==> src/rtl/pistorm_bus_pkg.sv <==
// Shared types and constants for the Atari-side 68000 bus responder.
`timescale 1ns/1ps
package pistorm_bus_pkg;

    typedef enum logic [2:0] {
        IDLE     = 3'd0,
        DECODE   = 3'd1,
        WAIT     = 3'd2,
        ACK      = 3'd3,
        VPA_WAIT = 3'd4,
        TERM     = 3'd5,
        BERR     = 3'd6
    } resp_state_e;

    localparam logic [2:0]  FC_IACK      = 3'b111;
    localparam int          FC_SUPER_BIT = 2;
    localparam logic [23:0] DEF_REG_BASE = 24'hFF8E00;
    localparam logic [23:0] DEF_VPA_BASE = 24'hFFFC00;
    localparam int          WIN_ENTRIES  = 8;

    // Both windows are 16 bytes, so only A[23:4] takes part in the match.
    function automatic logic window_hit(input logic [23:0] addr, input logic [23:0] base);
        return (addr[23:4] == base[23:4]);
    endfunction

    function automatic logic [15:0] merge_lanes(input logic [15:0] cur,
                                                input logic [15:0] wr,
                                                input logic        uds_n,
                                                input logic        lds_n);
        logic [15:0] res;
        res = cur;
        if (!uds_n) res[15:8] = wr[15:8];
        else        res[15:8] = cur[15:8];
        if (!lds_n) res[7:0]  = wr[7:0];
        else        res[7:0]  = cur[7:0];
        return res;
    endfunction

endpackage

==> src/rtl/bus_edge_sync.sv <==
// N-flop synchroniser for one asynchronous bus signal, with single-clock
// rise/fall pulses derived from the synchronised level.
`timescale 1ns/1ps
module bus_edge_sync #(
    parameter int STAGES = 2
) (
    input  logic clk,
    input  logic rst_n,
    input  logic din,
    output logic dout,
    output logic rise,
    output logic fall
);

    logic [STAGES-1:0] sync_r;
    logic              last_r;

    // Shift chain plus one extra flop holding the previous synchronised level.
    always_ff @(posedge clk or negedge rst_n) begin
        if (!rst_n) begin
            sync_r <= '0;
            last_r <= 1'b0;
        end else begin
            sync_r <= {sync_r[STAGES-2:0], din};
            last_r <= sync_r[STAGES-1];
        end
    end

    assign dout = sync_r[STAGES-1];
    assign rise = sync_r[STAGES-1] & ~last_r;
    assign fall = ~sync_r[STAGES-1] & last_r;

endmodule

==> src/rtl/m68k_bus_responder.sv <==
// 68000 bus target: DTACK word window, VPA/E byte window and unclaimed-cycle
// BERR watchdog, all oversampled on PI_CLK.
`timescale 1ns/1ps
module m68k_bus_responder
    import pistorm_bus_pkg::*;
#(
    parameter logic [23:0] REG_BASE    = DEF_REG_BASE,
    parameter logic [23:0] VPA_BASE    = DEF_VPA_BASE,
    parameter int          WAIT_STATES = 2,
    parameter int          TIMEOUT     = 64,
    parameter bit          BERR_EN     = 1'b1
) (
    input  logic        PI_CLK,
    input  logic        RESET_n,
    input  logic        M68K_CLK,
    input  logic        M68K_E,
    input  logic        M68K_AS_n,
    input  logic        M68K_UDS_n,
    input  logic        M68K_LDS_n,
    input  logic        M68K_RW,
    input  logic [2:0]  M68K_FC,
    input  logic [23:1] M68K_A,
    input  logic [15:0] M68K_D_IN,
    output logic [15:0] M68K_D_OUT,
    output logic        M68K_D_OE,
    output logic        M68K_DTACK_n,
    output logic        M68K_VPA_n,
    input  logic        M68K_VMA_n,
    output logic        M68K_BERR_n,
    input  logic        EXT_ACK_n
);

    localparam int              WD_W    = $clog2(TIMEOUT + 1);
    localparam logic [WD_W-1:0] WD_LAST = WD_W'(TIMEOUT - 1);
    localparam logic [WD_W-1:0] WD_MAX  = WD_W'(TIMEOUT);
    localparam logic [7:0]      WS_LAST = 8'((WAIT_STATES > 0) ? (WAIT_STATES - 1) : 0);

    logic clk_s, clk_rise_s, clk_fall_s;
    logic e_s, e_rise_s, e_fall_s;
    logic as_s, as_rise_s, as_fall_s;
    logic uds_s, uds_rise_s, uds_fall_s;
    logic lds_s, lds_rise_s, lds_fall_s;
    logic vma_s, vma_rise_s, vma_fall_s;
    logic unused_s;

    bus_edge_sync #(.STAGES(3)) u_sync_clk (.clk(PI_CLK), .rst_n(RESET_n), .din(M68K_CLK),
        .dout(clk_s), .rise(clk_rise_s), .fall(clk_fall_s));
    bus_edge_sync #(.STAGES(2)) u_sync_e   (.clk(PI_CLK), .rst_n(RESET_n), .din(M68K_E),
        .dout(e_s), .rise(e_rise_s), .fall(e_fall_s));
    bus_edge_sync #(.STAGES(2)) u_sync_as  (.clk(PI_CLK), .rst_n(RESET_n), .din(M68K_AS_n),
        .dout(as_s), .rise(as_rise_s), .fall(as_fall_s));
    bus_edge_sync #(.STAGES(2)) u_sync_uds (.clk(PI_CLK), .rst_n(RESET_n), .din(M68K_UDS_n),
        .dout(uds_s), .rise(uds_rise_s), .fall(uds_fall_s));
    bus_edge_sync #(.STAGES(2)) u_sync_lds (.clk(PI_CLK), .rst_n(RESET_n), .din(M68K_LDS_n),
        .dout(lds_s), .rise(lds_rise_s), .fall(lds_fall_s));
    bus_edge_sync #(.STAGES(2)) u_sync_vma (.clk(PI_CLK), .rst_n(RESET_n), .din(M68K_VMA_n),
        .dout(vma_s), .rise(vma_rise_s), .fall(vma_fall_s));

    assign unused_s = ^{clk_s, clk_rise_s, e_s, e_rise_s, as_rise_s, uds_rise_s, uds_fall_s,
                        lds_rise_s, lds_fall_s, vma_rise_s, vma_fall_s};

    resp_state_e     state_r;
    logic [23:1]     addr_r;
    logic            rw_r;
    logic [2:0]      fc_r;
    logic [15:0]     din_r;
    logic [7:0]      ws_cnt_r;
    logic            wd_arm_r;
    logic            vma_seen_r;
    logic [WD_W-1:0] wd_cnt_r;
    logic [15:0]     regs_r  [WIN_ENTRIES];
    logic [7:0]      vregs_r [WIN_ENTRIES];
    logic            dtack_n_r, vpa_n_r, berr_n_r, d_oe_r;
    logic [15:0]     d_out_r;

    logic            reg_hit_s, vpa_hit_s, wd_tick_s, wd_terminal_s;
    logic [2:0]      idx_s;

    // Address decode of the captured cycle and watchdog tick qualification.
    always_comb begin
        reg_hit_s     = window_hit({addr_r, 1'b0}, REG_BASE);
        vpa_hit_s     = window_hit({addr_r, 1'b0}, VPA_BASE);
        idx_s         = addr_r[3:1];
        wd_tick_s     = BERR_EN && (state_r == TERM) && wd_arm_r && !as_s && EXT_ACK_n && clk_fall_s;
        wd_terminal_s = wd_tick_s && (wd_cnt_r == WD_LAST);
    end

    // Watchdog counter: any claim or AS release restarts the count from zero.
    always_ff @(posedge PI_CLK or negedge RESET_n) begin
        if (!RESET_n) begin
            wd_cnt_r <= '0;
        end else if (as_s || !EXT_ACK_n || (state_r != TERM) || !wd_arm_r) begin
            wd_cnt_r <= '0;
        end else if (wd_tick_s && (wd_cnt_r != WD_MAX)) begin
            wd_cnt_r <= wd_cnt_r + 1'b1;
        end else begin
            wd_cnt_r <= wd_cnt_r;
        end
    end

    // Responder FSM with registered bus outputs and both register windows.
    always_ff @(posedge PI_CLK or negedge RESET_n) begin
        if (!RESET_n) begin
            state_r    <= IDLE;
            addr_r     <= '0;
            rw_r       <= 1'b0;
            fc_r       <= 3'b000;
            din_r      <= 16'h0000;
            ws_cnt_r   <= 8'd0;
            wd_arm_r   <= 1'b0;
            vma_seen_r <= 1'b0;
            dtack_n_r  <= 1'b1;
            vpa_n_r    <= 1'b1;
            berr_n_r   <= 1'b1;
            d_oe_r     <= 1'b0;
            d_out_r    <= 16'h0000;
            for (int i = 0; i < WIN_ENTRIES; i++) begin
                regs_r[i]  <= 16'h0000;
                vregs_r[i] <= 8'h00;
            end
        end else begin
            case (state_r)
                IDLE: begin
                    if (as_fall_s) begin
                        addr_r     <= M68K_A;
                        rw_r       <= M68K_RW;
                        fc_r       <= M68K_FC;
                        din_r      <= M68K_D_IN;
                        ws_cnt_r   <= 8'd0;
                        vma_seen_r <= 1'b0;
                        wd_arm_r   <= 1'b0;
                        state_r    <= DECODE;
                    end
                end
                DECODE: begin
                    if (fc_r == FC_IACK) begin
                        wd_arm_r <= 1'b0;
                        state_r  <= TERM;
                    end else if (reg_hit_s && !fc_r[FC_SUPER_BIT]) begin
                        berr_n_r <= 1'b0;
                        state_r  <= BERR;
                    end else if (reg_hit_s) begin
                        state_r  <= (WAIT_STATES == 0) ? ACK : WAIT;
                    end else if (vpa_hit_s) begin
                        vpa_n_r  <= 1'b0;
                        state_r  <= VPA_WAIT;
                    end else begin
                        wd_arm_r <= BERR_EN;
                        state_r  <= TERM;
                    end
                end
                WAIT: begin
                    if (as_s) begin
                        state_r <= IDLE;
                    end else if (clk_fall_s) begin
                        if (ws_cnt_r == WS_LAST) state_r  <= ACK;
                        else                     ws_cnt_r <= ws_cnt_r + 8'd1;
                    end
                end
                ACK: begin
                    dtack_n_r <= 1'b0;
                    if (rw_r) begin
                        d_out_r <= regs_r[idx_s];
                        d_oe_r  <= 1'b1;
                    end else begin
                        regs_r[idx_s] <= merge_lanes(regs_r[idx_s], din_r, uds_s, lds_s);
                    end
                    state_r <= TERM;
                end
                VPA_WAIT: begin
                    if (as_s) begin
                        vpa_n_r <= 1'b1;
                        d_oe_r  <= 1'b0;
                        state_r <= IDLE;
                    end else begin
                        if (!vma_s) begin
                            vma_seen_r <= 1'b1;
                            if (rw_r) begin
                                d_out_r <= {vregs_r[idx_s], 8'hFF};
                                d_oe_r  <= 1'b1;
                            end
                        end
                        // The E edge only counts once VMA has been seen on an earlier clock.
                        if (vma_seen_r && e_fall_s) begin
                            if (!rw_r && !uds_s) vregs_r[idx_s] <= din_r[15:8];
                            state_r <= TERM;
                        end
                    end
                end
                TERM: begin
                    if (as_s) begin
                        dtack_n_r <= 1'b1;
                        vpa_n_r   <= 1'b1;
                        d_oe_r    <= 1'b0;
                        wd_arm_r  <= 1'b0;
                        state_r   <= IDLE;
                    end else if (wd_terminal_s) begin
                        berr_n_r  <= 1'b0;
                        wd_arm_r  <= 1'b0;
                        state_r   <= BERR;
                    end
                end
                BERR: begin
                    if (as_s) begin
                        berr_n_r <= 1'b1;
                        state_r  <= IDLE;
                    end
                end
                default: begin
                    dtack_n_r <= 1'b1;
                    vpa_n_r   <= 1'b1;
                    berr_n_r  <= 1'b1;
                    d_oe_r    <= 1'b0;
                    state_r   <= IDLE;
                end
            endcase
        end
    end

    assign M68K_DTACK_n = dtack_n_r;
    assign M68K_VPA_n   = vpa_n_r;
    assign M68K_BERR_n  = berr_n_r;
    assign M68K_D_OE    = d_oe_r;
    assign M68K_D_OUT   = d_out_r;

endmodule

==> config.mk <==
export PLATFORM = asap7
export DESIGN_NAME = m68k_bus_responder
export DESIGN_NICKNAME = d
export VERILOG_FILES = /design/src/rtl/pistorm_bus_pkg.sv /design/src/rtl/bus_edge_sync.sv /design/src/rtl/m68k_bus_responder.sv
export SDC_FILE = /design/constraint.sdc
export NUM_CORES = 1
export LEC_CHECK = 0
export BUFFER_PORTS_ARGS = -buffer_cell BUFx2_ASAP7_75t_R
export CELL_PAD_IN_SITES_DETAIL_PLACEMENT = 1
export CELL_PAD_IN_SITES_GLOBAL_PLACEMENT = 1
export CORE_MARGIN = 1
export CORE_UTILIZATION = 30
export CORNER = BC
export CTS_CLUSTER_SIZE = 12
export DETAILED_ROUTE_END_ITERATION = 16
export PLACE_DENSITY = 0.54
export SKIP_LAST_GASP = 1
export SLEW_MARGIN = 20
export SYNTH_ARGS = -nofsm -noshare
export SYNTH_HDL_FRONTEND = slang
export SYNTH_SLANG_ARGS = --single-unit
==> constraint.sdc <==
# times in ps, capacitances in fF
create_clock -name PI_CLK -period 250 [get_ports PI_CLK]
set_clock_uncertainty 5 [all_clocks]
set_input_delay 25 -clock PI_CLK [delete_from_list [all_inputs] [get_ports PI_CLK]]
set_output_delay 25 -clock PI_CLK [all_outputs]
set_load 2 [all_outputs]
# After elaboration in Yosys (flattened, before gate mapping)
# Cells that the tools add are included.
[classes]
addsub = 2
n_lt_le_gt_ge = 2
n_eq_ne = 39
n_mux = 71
n_bitwise = 12
n_reduce_logical = 42
[ops]
columns = ["op", "count"]
rows = [
  ["bitwise mux 128 bit", 1],
  ["two-way mux 16 bit", 7],
  ["two-way mux 8 bit", 13],
  ["bitwise mux 64 bit", 1],
  ["binary-select mux 16 bit (select 3 bit)", 1],
  ["demux 16 bit (select 3 bit)", 1],
  ["== test 20 bit, second input constant", 2],
  ["two-way mux 3 bit", 12],
  ["case mux 16 bit (2 select lines)", 1],
  ["inequality test 2 bit, second input constant", 15],
  ["binary-select mux 8 bit (select 3 bit)", 1],
  ["demux 8 bit (select 3 bit)", 1],
  ["AND reduction 6 bit", 4],
  ["two-way mux 1 bit", 22],
  ["case mux 3 bit (7 select lines)", 1],
  ["case mux 8 bit (2 select lines)", 1],
  ["inequality test 3 bit, second input constant", 5],
  ["two-way mux 7 bit", 2],
  ["== test 3 bit, second input constant", 4],
  ["inequality test 3 x 2 -> 1 bit, second input constant", 4],
  ["OR reduction 4 bit", 3],
  ["logical AND 1 bit", 10],
  ["AND reduction 5 bit", 2],
  ["case mux 1 bit (3 select lines)", 3],
  ["25 further kinds", 51],
]
[totals]
reg_bits = 291
in_bits = 52
output_inout_bits = 20
wordCells = 207

# Logic depth before layout (Yosys ltp)
# Gate-level depths: netlist (run 1).
[depth]
ltp_word = 9
depth_mapped = 9
depth_no_buf = 6

# By module
# A second synthesis (run 1) with hierarchy kept.
[hier_totals]
hier_cells = 1483
hier_area_um2 = 224.547
[modules_own_cells]
columns = ["mod", "n_inst", "cells_per_inst", "area_per_inst_um2", "seq_area_each_um2"]
rows = [
  ["m68k_bus_responder", 1, 1433, 214.851, 104.247],
  ["bus_edge_sync at u_sync_as ...", 5, 8, 1.545, 1.137],
  ["bus_edge_sync at u_sync_clk", 1, 10, 1.968, 1.516],
]

# Least setup slack after synthesis (run 1)
# OpenSTA, ideal clock, no wires.
[synth_path]
path_kind = "flip-flop to flip-flop"
start = "reg addr_r[2] (netlist bit)"
end = "reg regs_r[5] (netlist bit)"
setup_time_ps = 14.7
arrival_ps = 203.2
t_required_ps = 230.3
path_slack_ps = 27.1
stages_incl_launch_ff = 8
n_path_buf = 1
period_less_slack_ps = 222.9
path_cell_list = "DFFASRHQNx1 > OR2x2 > BUFx4f > OR3x1 > OA211x2 > OA211x2 > AOI21x1 > AO21x2"
[synth_via]
elab_chain_cells = 8
word_cells_on_any_way = 13
classes_between = "order compare (2); mux (9); bitwise (1); reduce/logical (1)"
[synth_lines]
columns = ["item", "line_no", "source"]
rows = [
  ["start: declaration", "m68k_bus_responder.sv:63", "logic [23:1] addr_r;"],
  ["start signal: assignment", "m68k_bus_responder.sv:105", "addr_r <= '0;"],
  ["start signal: assignment", "m68k_bus_responder.sv:125", "addr_r <= M68K_A;"],
  ["inverter 3 -> 4 bit (implied by the code) (*)", "m68k_bus_responder.sv:166", "regs_r[idx_s] <= merge_lanes(regs_r[idx_s], din_r, uds_s, lds_s);"],
  ["binary-select mux 16 bit (select 3 bit)", "m68k_bus_responder.sv:166", ""],
  ["two-way mux 16 bit (implied by the code) (2 in series)", "m68k_bus_responder.sv:166", ""],
  ["two-way mux 8 bit", "pistorm_bus_pkg.sv:34", "if (!lds_n) res[7:0] = wr[7:0];"],
  ["two-way mux 8 bit", "m68k_bus_responder.sv:162", "if (rw_r) begin"],
  ["two-way mux 8 bit", "m68k_bus_responder.sv:122", "case (state_r)"],
  ["bitwise mux 128 bit (*)", "m68k_bus_responder.sv:166", ""],
  ["end signal: indexed assignment", "m68k_bus_responder.sv:166", ""],
  ["end: declaration", "m68k_bus_responder.sv:71", "logic [15:0] regs_r [WIN_ENTRIES];"],
]
# Mark *: on every way between the ends. The rest lies on a longest branch, timed or not. The select of a mux whose other input is x is not followed.
# A chain may end at the register's enable or synchronous reset.

# Worst setup path in the final report (run 1)
[layout_path]
start = "reg addr_r[3] (netlist bit)"
end = "reg d_out_r[10], in the netlist M68K_D_OUT[10]"
[layout_via]
elab_chain_cells = 8
word_cells_on_any_way = 12
classes_between = "mux (11); bitwise (1)"
[layout_lines]
columns = ["item", "line_no", "source"]
rows = [
  ["inverter 3 -> 4 bit (implied by the code) (*)", "m68k_bus_responder.sv:163, m68k_bus_responder.sv:179", ""],
  ["binary-select mux 8 bit (select 3 bit)", "m68k_bus_responder.sv:179", "d_out_r <= {vregs_r[idx_s], 8'hFF};"],
  ["two-way mux 8 bit (implied by the code) (2 in series)", "m68k_bus_responder.sv:179", ""],
  ["two-way mux 16 bit", "m68k_bus_responder.sv:178", "if (rw_r) begin"],
  ["two-way mux 16 bit", "m68k_bus_responder.sv:176", "if (!vma_s) begin"],
  ["two-way mux 16 bit", "m68k_bus_responder.sv:171", "if (as_s) begin"],
  ["case mux 16 bit (2 select lines) (*)", "m68k_bus_responder.sv:122", ""],
  ["end signal: assignment", "m68k_bus_responder.sv:163", "d_out_r <= regs_r[idx_s];"],
  ["end signal: assignment", "m68k_bus_responder.sv:179", ""],
  ["end: declaration", "m68k_bus_responder.sv:74", "logic [15:0] d_out_r;"],
]
# Marked as above.

==> impl_metrics.toml, run 1 <==
[die]
rows = 98
dieArea_um2 = 825
io_pins = 72
die_h_um = 28.7
start_util_pct = 30.3
chipWidth_um = 28.7
coreArea_um2 = 706

[timing]
period_needed_ps = 246
fin_crit_sh_pct = 98.2
setup_viol = 0
rsz0062_at_grt = "yes"
worst_slew_pin_slew_ps = 216
hold_viol = 0
slew_headroom_pct = 32.6
fmax_mhz = 4070
whs_ps = 3.98
finalMaxSlewViolations = 0
setup_slack_ps = 4.49

[clock_network]
clockBufferDepth = 3
cts_inserted_buffers = 28
clk_latency_ps = 77
clk_pin_slew_ps = 10
clock-sinks = 291
clk_root_buffer_cell = "BUFx8"
htree_levels = 1
cts_tree = "done"

[worst_setup_path]
worstPathMaxFanout = 35
path_class = "reg -> reg"
required_ps = 302
cp-start-kind = "flip-flop"
cp_data_arrival_time_ps = 297
cp-end-kind = "flip-flop"

[place]
dpl_worst_slack_ps = 8.92
placedCellCount = 2007
dp_hpwl_um = 4400
port_buffers = 71
gp_congestion = 0.589
placed_area_um2 = 242

[yosys]
synth_warnings = 1
synth-main-ff-cell = "DFFASRHQNx1"
synth_area_um2 = 214
syn_inst = 1384
syn_avg_cell_area_um2 = 0.155
seq_area_frac_synth_pct = 51.5
ys_ff_latch = 291
synthArstFlopShare_pct = 100
synth_cell_type_count = 46

[route]
wire_per_inst_um = 2.84
antenna_left = 0
drc = 0
drtIter0Drc = 379
drt-total-wl_um = 6480
first_pass_iters = 4
via_per_inst = 7.17
vias = 16400

[power]
pwr-share-seq_pct = 33.2
switchingPower_uw = 3040
comb_power_share_pct = 45.3
clockPowerShare_pct = 21.5
peakVddDrop_v = 0.00872
swShare_pct = 38.4
p_int_uw = 4870
powerDensity_nw_per_um2 = 29300
power_leakage_uw = 0.133

[global_routing]
grt_pass1_wl_um = 9490
grt_pass1_vias = 15100
grt_max_degree = 57
gr-total-overflow = 0
grt_usage_pct = 9.27

[worst_hold_path]
min-delay-path-class = "in -> async"

[final_layout]
final_cells = 2284
utilization_pct = 38.2
drive_gt1_share_pct = 34.4
area_delta_synth_final_pct = 26.0
nFillCells = 4116
nNetsFinal = 2090
diodes = 0
final_area_um2 = 270

[job]
cap_violations = 0

[outcome]
status = "completed"
[through the flow]
stage | total power (µW) | setup TNS, ps
2_1_floorplan | 5240 | 0
3_3_place_gp | 5930 | 0
3_5_place_dp | 5950 | 0
4_1_cts | 7860 | 0
5_1_grt | 8180 | -10.2
6_report | 7920 | 0
[cell usage in the layout (no fill, tap or decap), types with 5 or more instances in the layout]
| master | n |
|---|---|
| AOI22x1 | 5 |
| BUFx6f | 17 |
| OR3x1 | 36 |
| OAI22x1 | 36 |
| INVx1 | 78 |
| OA22x2 | 25 |
| OR2x2 | 16 |
| OAI21x1 | 22 |
| OA222x2 | 7 |
| BUFx16f | 25 |
| BUFx3 | 87 |
| BUFx2 | 309 |
| NAND2x1 | 74 |
| AND3x1 | 45 |
| NAND2x2 | 6 |
| AOI21x1 | 87 |
| AO221x1 | 10 |
| DFFASRHQNx1 | 291 |
| AO21x1 | 184 |
| NOR2x1 | 132 |
| OR4x1 | 13 |
| OA211x2 | 27 |
| TIEHIx1 | 291 |
| OA21x2 | 42 |
| AND4x1 | 18 |
| AND2x2 | 110 |
[worst max-delay path, stage by stage, from the launching register on]
cell and delay, ps:
DFFASRHQNx1 50, BUFx10 28, OR3x2 35, BUFx6f 18
OA222x2 21, AND3x1 16, AO221x2 32, OAI21x1 7
[state kept, by name, indices dropped and copies added (netlist names), 3 cells and up]
register,cells
wd_cnt_r,7
regs_r,128
u_sync_clk.sync_r,3
din_r,16
M68K_D_OUT,16
ws_cnt_r,8
state_r,3
fc_r,3
vregs_r,64
addr_r,23
[Yosys cell counts (2+ instances only)]
| cell type | n | area, µm² |
|---|---|---|
| DFFASRHQNx1 | 291 | 110 |
| AO21x1 | 184 | 16.1 |
| NOR2x1 | 132 | 11.5 |
| AND2x2 | 110 | 9.62 |
| AOI21x1 | 87 | 10.1 |
| INVx1 | 78 | 3.41 |
| NAND2x1 | 77 | 6.74 |
| BUFx2 | 55 | 4.01 |
| AND3x1 | 45 | 3.94 |
| OA21x2 | 42 | 4.29 |
| OR3x1 | 37 | 3.24 |
| OAI22x1 | 36 | 5.25 |
| OA211x2 | 27 | 3.15 |
| OA22x2 | 25 | 3.65 |
| OAI21x1 | 22 | 2.57 |
| AND4x1 | 19 | 1.94 |
| BUFx3 | 19 | 1.66 |
| OR2x2 | 17 | 1.49 |
| OR4x1 | 13 | 1.33 |
| AO221x1 | 11 | 1.60 |
| OA222x2 | 7 | 1.22 |
| AOI22x1 | 5 | 0.729 |
| BUFx6f | 5 | 0.729 |
| AND5x1 | 4 | 0.467 |
| AND2x4 | 3 | 0.437 |
| BUFx4f | 3 | 0.350 |
| NAND2x2 | 3 | 0.437 |
| NAND3x1 | 3 | 0.481 |
| AO32x1 | 2 | 0.233 |
| AOI211x1 | 2 | 0.350 |
| BUFx12f | 2 | 0.525 |
| NOR3x1 | 2 | 0.321 |
| OR5x1 | 2 | 0.233 |
| XOR2x2 | 2 | 0.321 |
[final cells by class]
class	count	area, µm²	area share (%)
clock buffers	28	8.54	3.17
inverters	81	3.66	1.36
repair buffers	418	33.5	12.4
multi-input cells	927	93.3	34.6
tie cells	291	12.7	4.72
well taps	246	7.17	2.66
flip-flops and latches	291	110	40.9
clock inverters	2	0.729	0.270
[worst paths after layout]
check / endpoint / startpoint / slack (ps) / cells past startpoint
worst max register to register: M68K_D_OUT[10] / addr_r[3] / 4 / 7
max in group asynchronous: M68K_BERR_n / RESET_n / 113 / 5
worst max-delay path: M68K_D_OUT[10] / addr_r[3] / 4 / 7
min in group PI_CLK: din_r[8] / M68K_D_IN[8] / 5 / 6
worst min register to register: u_sync_clk.sync_r[1] / u_sync_clk.sync_r[0] / 24 / 1
worst min-delay path: din_r[9] / RESET_n / 4 / 5
[power groups by stage]
stage	logic (µW)	clock network, µW	registers (µW)
2_1_floorplan	2710	0	2530
3_3_place_gp	3270	0	2660
3_5_place_dp	3300	0	2650
4_1_cts	3510	1720	2630
5_1_grt	3740	1780	2660
6_report	3590	1700	2630
[cells by family after synthesis]
| family | synth area share [%] |
|---|---|
| other | 0.0204 |
| DFF | 51.5 |
| buffers and inverters | 5.09 |
| xor gates and xnor gates | 0.225 |
| and+or+nand+nor | 19.9 |
| AOI/OAI and AO/OA | 23.3 |
[repair_timing]
item | CTS | global route
endpoints found under the hold margin | 132 | 0
pin swaps | 2 | 2
resized for setup | 1 | 12
cloned | 0 | 1
hold buffers | 239 | 0
setup endpoints to repair | 1 | 14
setup buffers | 0 | 7
[per-layer routing]
| layer | routed length (µm) | vias to the layer above | track usage [%] |
|---|---|---|---|
| M3 | 3150 | 733 | 18.8 |
| M2 | 2810 | 9787 | 23.4 |
| M5 | 123 | 0 | 1.29 |
| M4 | 401 | 81 | 1.72 |
| M1 | - | 5776 | - |
| M7 | 0 | - | 0 |
| M6 | 0 | 0 | 0 |
(Power assumes the default switching activity.)
==> inputs of run 2 (changes only) <==
- PLACE_DENSITY: 0.54 -> 0.59
- clock period: 250 -> 200 ps (I/O delays scaled with it)
==> run 2 against run 1 <==
Against the previous run:
- the flow now finishes with violations (setup timing)
- combinational power is 56% higher
- sequential share of layout area decreased by 4.3 points
- hold slack worse by 0.77 ps
==> impl_metrics.toml, run 2 (synthesis gave the netlist of run 1 again) <==
[final_layout]
diodes = 0
top_regs = "regs_r (128), vregs_r (64), addr_r (23)"
drive_gt1_share_pct = 42.7
final_cell_mix = "BUFx2, DFFASRHQNx1, TIEHIx1, AO21x1, BUFx3"
regMostFlops = "regs_r"
nNetsFinal = 2278
area_delta_synth_final_pct = 40.8
final_cells = 2472
final_common_cell = "BUFx2"
largest_reg_flops = 128

[worst_setup_path]
cp-end-kind = "flip-flop"
required_ps = 251
worstPathMaxFanout = 8
cp_data_arrival_time_ps = 291
cp-start-kind = "flip-flop"
path_class = "reg -> reg"

[timing]
period_needed_ps = 239
whs_ps = 3.21
fmax_mhz = 4180
slew_headroom_pct = 55.2
hold_viol = 0
setup_viol = 227
fin_crit_sh_pct = 120
setup_slack_ps = -39.3
finalMaxSlewViolations = 0
worst_slew_pin_slew_ps = 143
rsz0062_at_grt = "yes"

[place]
dp_hpwl_um = 4480
placedCellCount = 2115
gp_congestion = 0.578
port_buffers = 71

[route]
antenna_left = 0
drtIter0Drc = 348
via_per_inst = 7.07
drc = 0
wire_per_inst_um = 2.76
drt-total-wl_um = 6820
vias = 17500
first_pass_iters = 4

[global_routing]
grt_pass1_wl_um = 9840
gr-total-overflow = 0
grt_pass1_vias = 15900
grt_max_degree = 81
grt_usage_pct = 9.56

[die]
rows = 98
die_h_um = 28.7
dieArea_um2 = 825
io_pins = 72
chipWidth_um = 28.7
coreArea_um2 = 706
start_util_pct = 30.3

[clock_network]
clock-sinks = 291
clk_pin_slew_ps = 10
clk_latency_ps = 76
clockBufferDepth = 3
cts_tree = "done"
cts_inserted_buffers = 28
htree_levels = 1
clk_root_buffer_cell = "BUFx8"

[power]
power_leakage_uw = 0.174
powerDensity_nw_per_um2 = 36500
peakVddDrop_v = 0.0125

[outcome]
status = "finished with violations"
violations = "setup timing"

[job]
cap_violations = 0

[worst_hold_path]
min-delay-path-class = "in -> reg"
run 2: final timing paths:
kind | depth (start not counted) | start | slack [ps] | to
max | 7 | addr_r[3] | -39 | regs_r[26]
max reg2reg | 7 | addr_r[3] | -39 | regs_r[26]
min reg2reg | 1 | u_sync_lds.sync_r[0] | 25 | u_sync_lds.sync_r[1]
min in group asynchronous | 7 | RESET_n | 14 | state_r[1]
min | 6 | M68K_D_IN[12] | 3 | din_r[12]
max in group asynchronous | 8 | RESET_n | 82 | regs_r[101]
run 2: layer usage:
layer	track usage [%]	up-vias	wire [µm]
M1	-	6153	-
M2	23.5	10300	2710
M3	20.1	924	3480
M4	1.46	91	513
M5	1.41	2	113
M6	0	2	0
M7	0	-	0
run 2: timing repair:
item,CTS,global route
gates cloned,10,8
gates resized for setup,84,127
hold buffers,255,0
setup endpoints to repair,254,263
endpoints found under the hold margin,348,0
setup buffers,24,38
pin swaps,62,98
run 2: power breakdown:
group          total, µW  switching (µW)  internal, µW
registers           3280             579          2700
logic               5590            2670          2920
clock network       2120             885          1240
run 2: layout make-up:
class	count	area [µm²]
fill	4241	404
inverter	81	3.78
sequential	291	110
timing repair inverter	1	0.0875
clock inverter	2	0.729
tap	246	7.17
clock buffer	28	8.54
tie	291	12.7
multi-input combinational	929	99.8
timing repair buffer	603	58.6
run 2: stage by stage:
step | setup WS (ps) | util, % | setup TNS (ps) | area, µm² | power [µW]
after floorplan | -20.3 | - | -1311 | 228 | 6600
after global placement | -33.5 | 36.2 | -4078 | 256 | 7900
after detailed placement | -35.1 | 36.2 | -4534 | 256 | 7930
after CTS | -35.1 | 41.2 | -4475 | 291 | 10600
after global routing | -41.9 | 42.7 | -6253 | 302 | 11300
final | -39.3 | 42.7 | -5310 | 302 | 11000
run 2: worst max-delay path, stage by stage (launching register included):
cell and delay (ps):
DFFASRHQNx1 51, BUFx6f 22, OR2x6 23, OA22x2 20, OA211x2 25, OA21x2 19
OAI21x1 26, OA21x2 25
==> inputs of run 3 (changes only) <==
- REMOVE_ABC_BUFFERS: default -> 1
==> run 3 against run 2 <==
Against the previous run:
- the flow still finishes with violations (setup timing)
- power about the same
- sequential power about the same
- combinational power barely moved
- wire length fell by 0.59%
- cell count rose by 1.1%
- clock power is essentially flat
- sequential share of layout area is 0.19 points lower
- die area unchanged
- critical path depth rose by 1
- core utilization up 0.23 points
==> impl_metrics.toml, run 3 (synthesis gave the netlist of run 1 again) <==
[outcome]
status = "finished with violations"
violations = "setup timing"

[power]
swShare_pct = 37.4
p_int_uw = 6880
power_uw = 11000
peakVddDrop_v = 0.0132
clockPowerShare_pct = 19.3
switchingPower_uw = 4120
pwr-share-seq_pct = 30.0
power_leakage_uw = 0.176
comb_power_share_pct = 50.7
powerDensity_nw_per_um2 = 36300

[worst_setup_path]
cp-start-kind = "flip-flop"
cpMostUsedCell = "BUFx6f"
cp_slowest_stage_delay_ps = 54
cp-endpoint = "M68K_D_OUT[15]"
crit_chain = "BUFx6f -> BUFx6f -> OR3x1 -> BUFx6f -> OR2x2 -> OA211x2 -> AO221x1 -> OAI21x1"
reg2reg_setup_slack_ps = -34
critical_path_depth = 8
cp_num_buf_inv = 3
worstPathMaxFanout = 7
reg2reg_from = "addr_r[1]"
required_ps = 251
rr_worst_depth = 8
cp-end-kind = "flip-flop"
cp-startpoint = "addr_r[1]"
path_class = "reg -> reg"
rr_endpoint = "M68K_D_OUT[15]"
cp_top_family = "buffers and inverters"
cp_data_arrival_time_ps = 284
cp_slowest_cell = "DFFASRHQNx1"

[timing]
worst_slew_pin_slew_ps = 194
fin_crit_sh_pct = 117
setup_viol = 250
hold_viol = 0
slew_headroom_pct = 39.2
rsz0062_at_grt = "yes"
period_needed_ps = 234
finalMaxSlewViolations = 0
fmax_mhz = 4280
setup_slack_ps = -33.6

[route]
first_pass_iters = 4
drc = 0
wire_per_inst_um = 2.71
wl_m2_um = 2650
vias = 17600
drtIter0Drc = 378
drt-total-wl_um = 6780
wl_m4_um = 495
via_per_inst = 7.04
antenna_left = 0
wl_m3_um = 3530

[final_layout]
diodes = 0
drive_gt1_share_pct = 43.1
regMostFlops = "regs_r"
register_area_um2 = 110
nNetsFinal = 2305
largest_reg_flops = 128
area_delta_synth_final_pct = 41.6
final_common_cell = "BUFx2"
multiInputGateArea_um2 = 99.1
final_cell_mix = "BUFx2, DFFASRHQNx1, TIEHIx1, AO21x1, BUFx3"
nFillCells = 4205
top_regs = "regs_r (128), vregs_r (64), addr_r (23)"
utilization_pct = 43.0

[global_routing]
grt_pass1_vias = 16100
grt_pass1_wl_um = 9770
grt_usage_pct = 9.50
grt_max_degree = 47
gr-total-overflow = 0

[die]
start_util_pct = 30.3
dieArea_um2 = 825
die_h_um = 28.7
io_pins = 72
coreArea_um2 = 706
chipWidth_um = 28.7
rows = 98

[clock_network]
cts_inserted_buffers = 28
clockBufferDepth = 3
htree_levels = 1
cts_tree = "done"
clk_root_buffer_cell = "BUFx8"
clock-sinks = 291
clk_latency_ps = 77
clk_pin_slew_ps = 10

[place]
gp_congestion = 0.583
dp_hpwl_um = 4490
dpl_worst_slack_ps = -36.8
port_buffers = 71

[job]
cap_violations = 0

[worst_hold_path]
min-delay-path-class = "in -> reg"
==> run 3: changes by cell type in the layout (fill, tap and decap cells not counted), moves of 2 or more <==
cell and change:
BUFx6f -5, INVx3 +2, NAND2x2 -3, INVx1 -2, BUFx3 +32, AO21x2 -2, AND3x2 -2, INVx5 +2
AND3x1 +2, NAND2x1 +3, INVx8 -2, BUFx12f +5, BUFx16f -2, AO21x1 +2
==> run 3: final cells by class <==
cell class | count | share of cell area [%]
sequential | 291 | 36.4
multi-input combinational | 927 | 32.7
timing repair buffer | 632 | 20.1
tie | 291 | 4.20
clock buffer | 28 | 2.82
tap | 246 | 2.37
inverter | 81 | 1.23
clock inverter | 2 | 0.240
timing repair inverter | 1 | 0.0240
==> run 3: worst min path at each step <==
stage / start / slack [ps] / endpoint / depth (start not counted)
floorplan: RESET_n / -11 / M68K_BERR_n / 0
detailed placement: M68K_E / 16 / u_sync_e.sync_r[0] / 1
global route: M68K_A[1] / 2 / addr_r[1] / 6
global placement: M68K_E / 16 / u_sync_e.sync_r[0] / 1
CTS: M68K_A[1] / 0.3 / addr_r[1] / 6
finish: M68K_A[1] / 5 / addr_r[1] / 6
==> run 3: worst register-to-register path, stage by stage (launching register included) <==
cell,delay [ps]
DFFASRHQNx1,54
BUFx6f,24
BUFx6f,17
OR3x1,24
BUFx6f,19
OR2x2,19
OA211x2,24
AO221x1,23
OAI21x1,7
==> run 3: timing repair <==
action / 4_1_cts / 5_1_grt
endpoints found under the hold margin: 341 / 0
gates resized for setup: 126 / 116
hold buffers: 256 / 0
setup endpoints to repair: 260 / 263
gates cloned: 5 / 6
setup buffers: 41 / 30
pin swaps: 89 / 80
==> run 3: power groups by stage <==
stage / combinational (µW) / clock, µW / sequential, µW
floorplan: 2940 / 0 / 3430
global placement: 4600 / 0 / 3290
detailed placement: 4640 / 0 / 3290
CTS: 5260 / 2140 / 3260
global route: 5770 / 2210 / 3340
finish: 5580 / 2120 / 3300
==> run 3: metal layers <==
| layer | up-vias | GRT usage, % | share of wire [%] |
|---|---|---|---|
| M5 | 0 | 1.32 | 1.6 |
| M4 | 76 | 1.46 | 7.3 |
| M7 | - | 0 | 0 |
| M2 | 10500 | 22.8 | 39 |
| M6 | 0 | 0 | 0 |
| M3 | 871 | 20.5 | 52 |
| M1 | 6205 | - | - |
==> run 3: metrics by stage <==
step | instances | instance area [µm²] | TNS (ps) | hold WS, ps
after floorplan | 1590 | 220 | -36402 | -10.8
after global placement | 2140 | 257 | -4226 | 16.1
after detailed placement | 2140 | 257 | -4735 | 16.1
after CTS | 2471 | 295 | -3673 | 0.311
after global routing | 2499 | 303 | -5831 | 1.60
final | 2499 | 303 | -4638 | 5.11
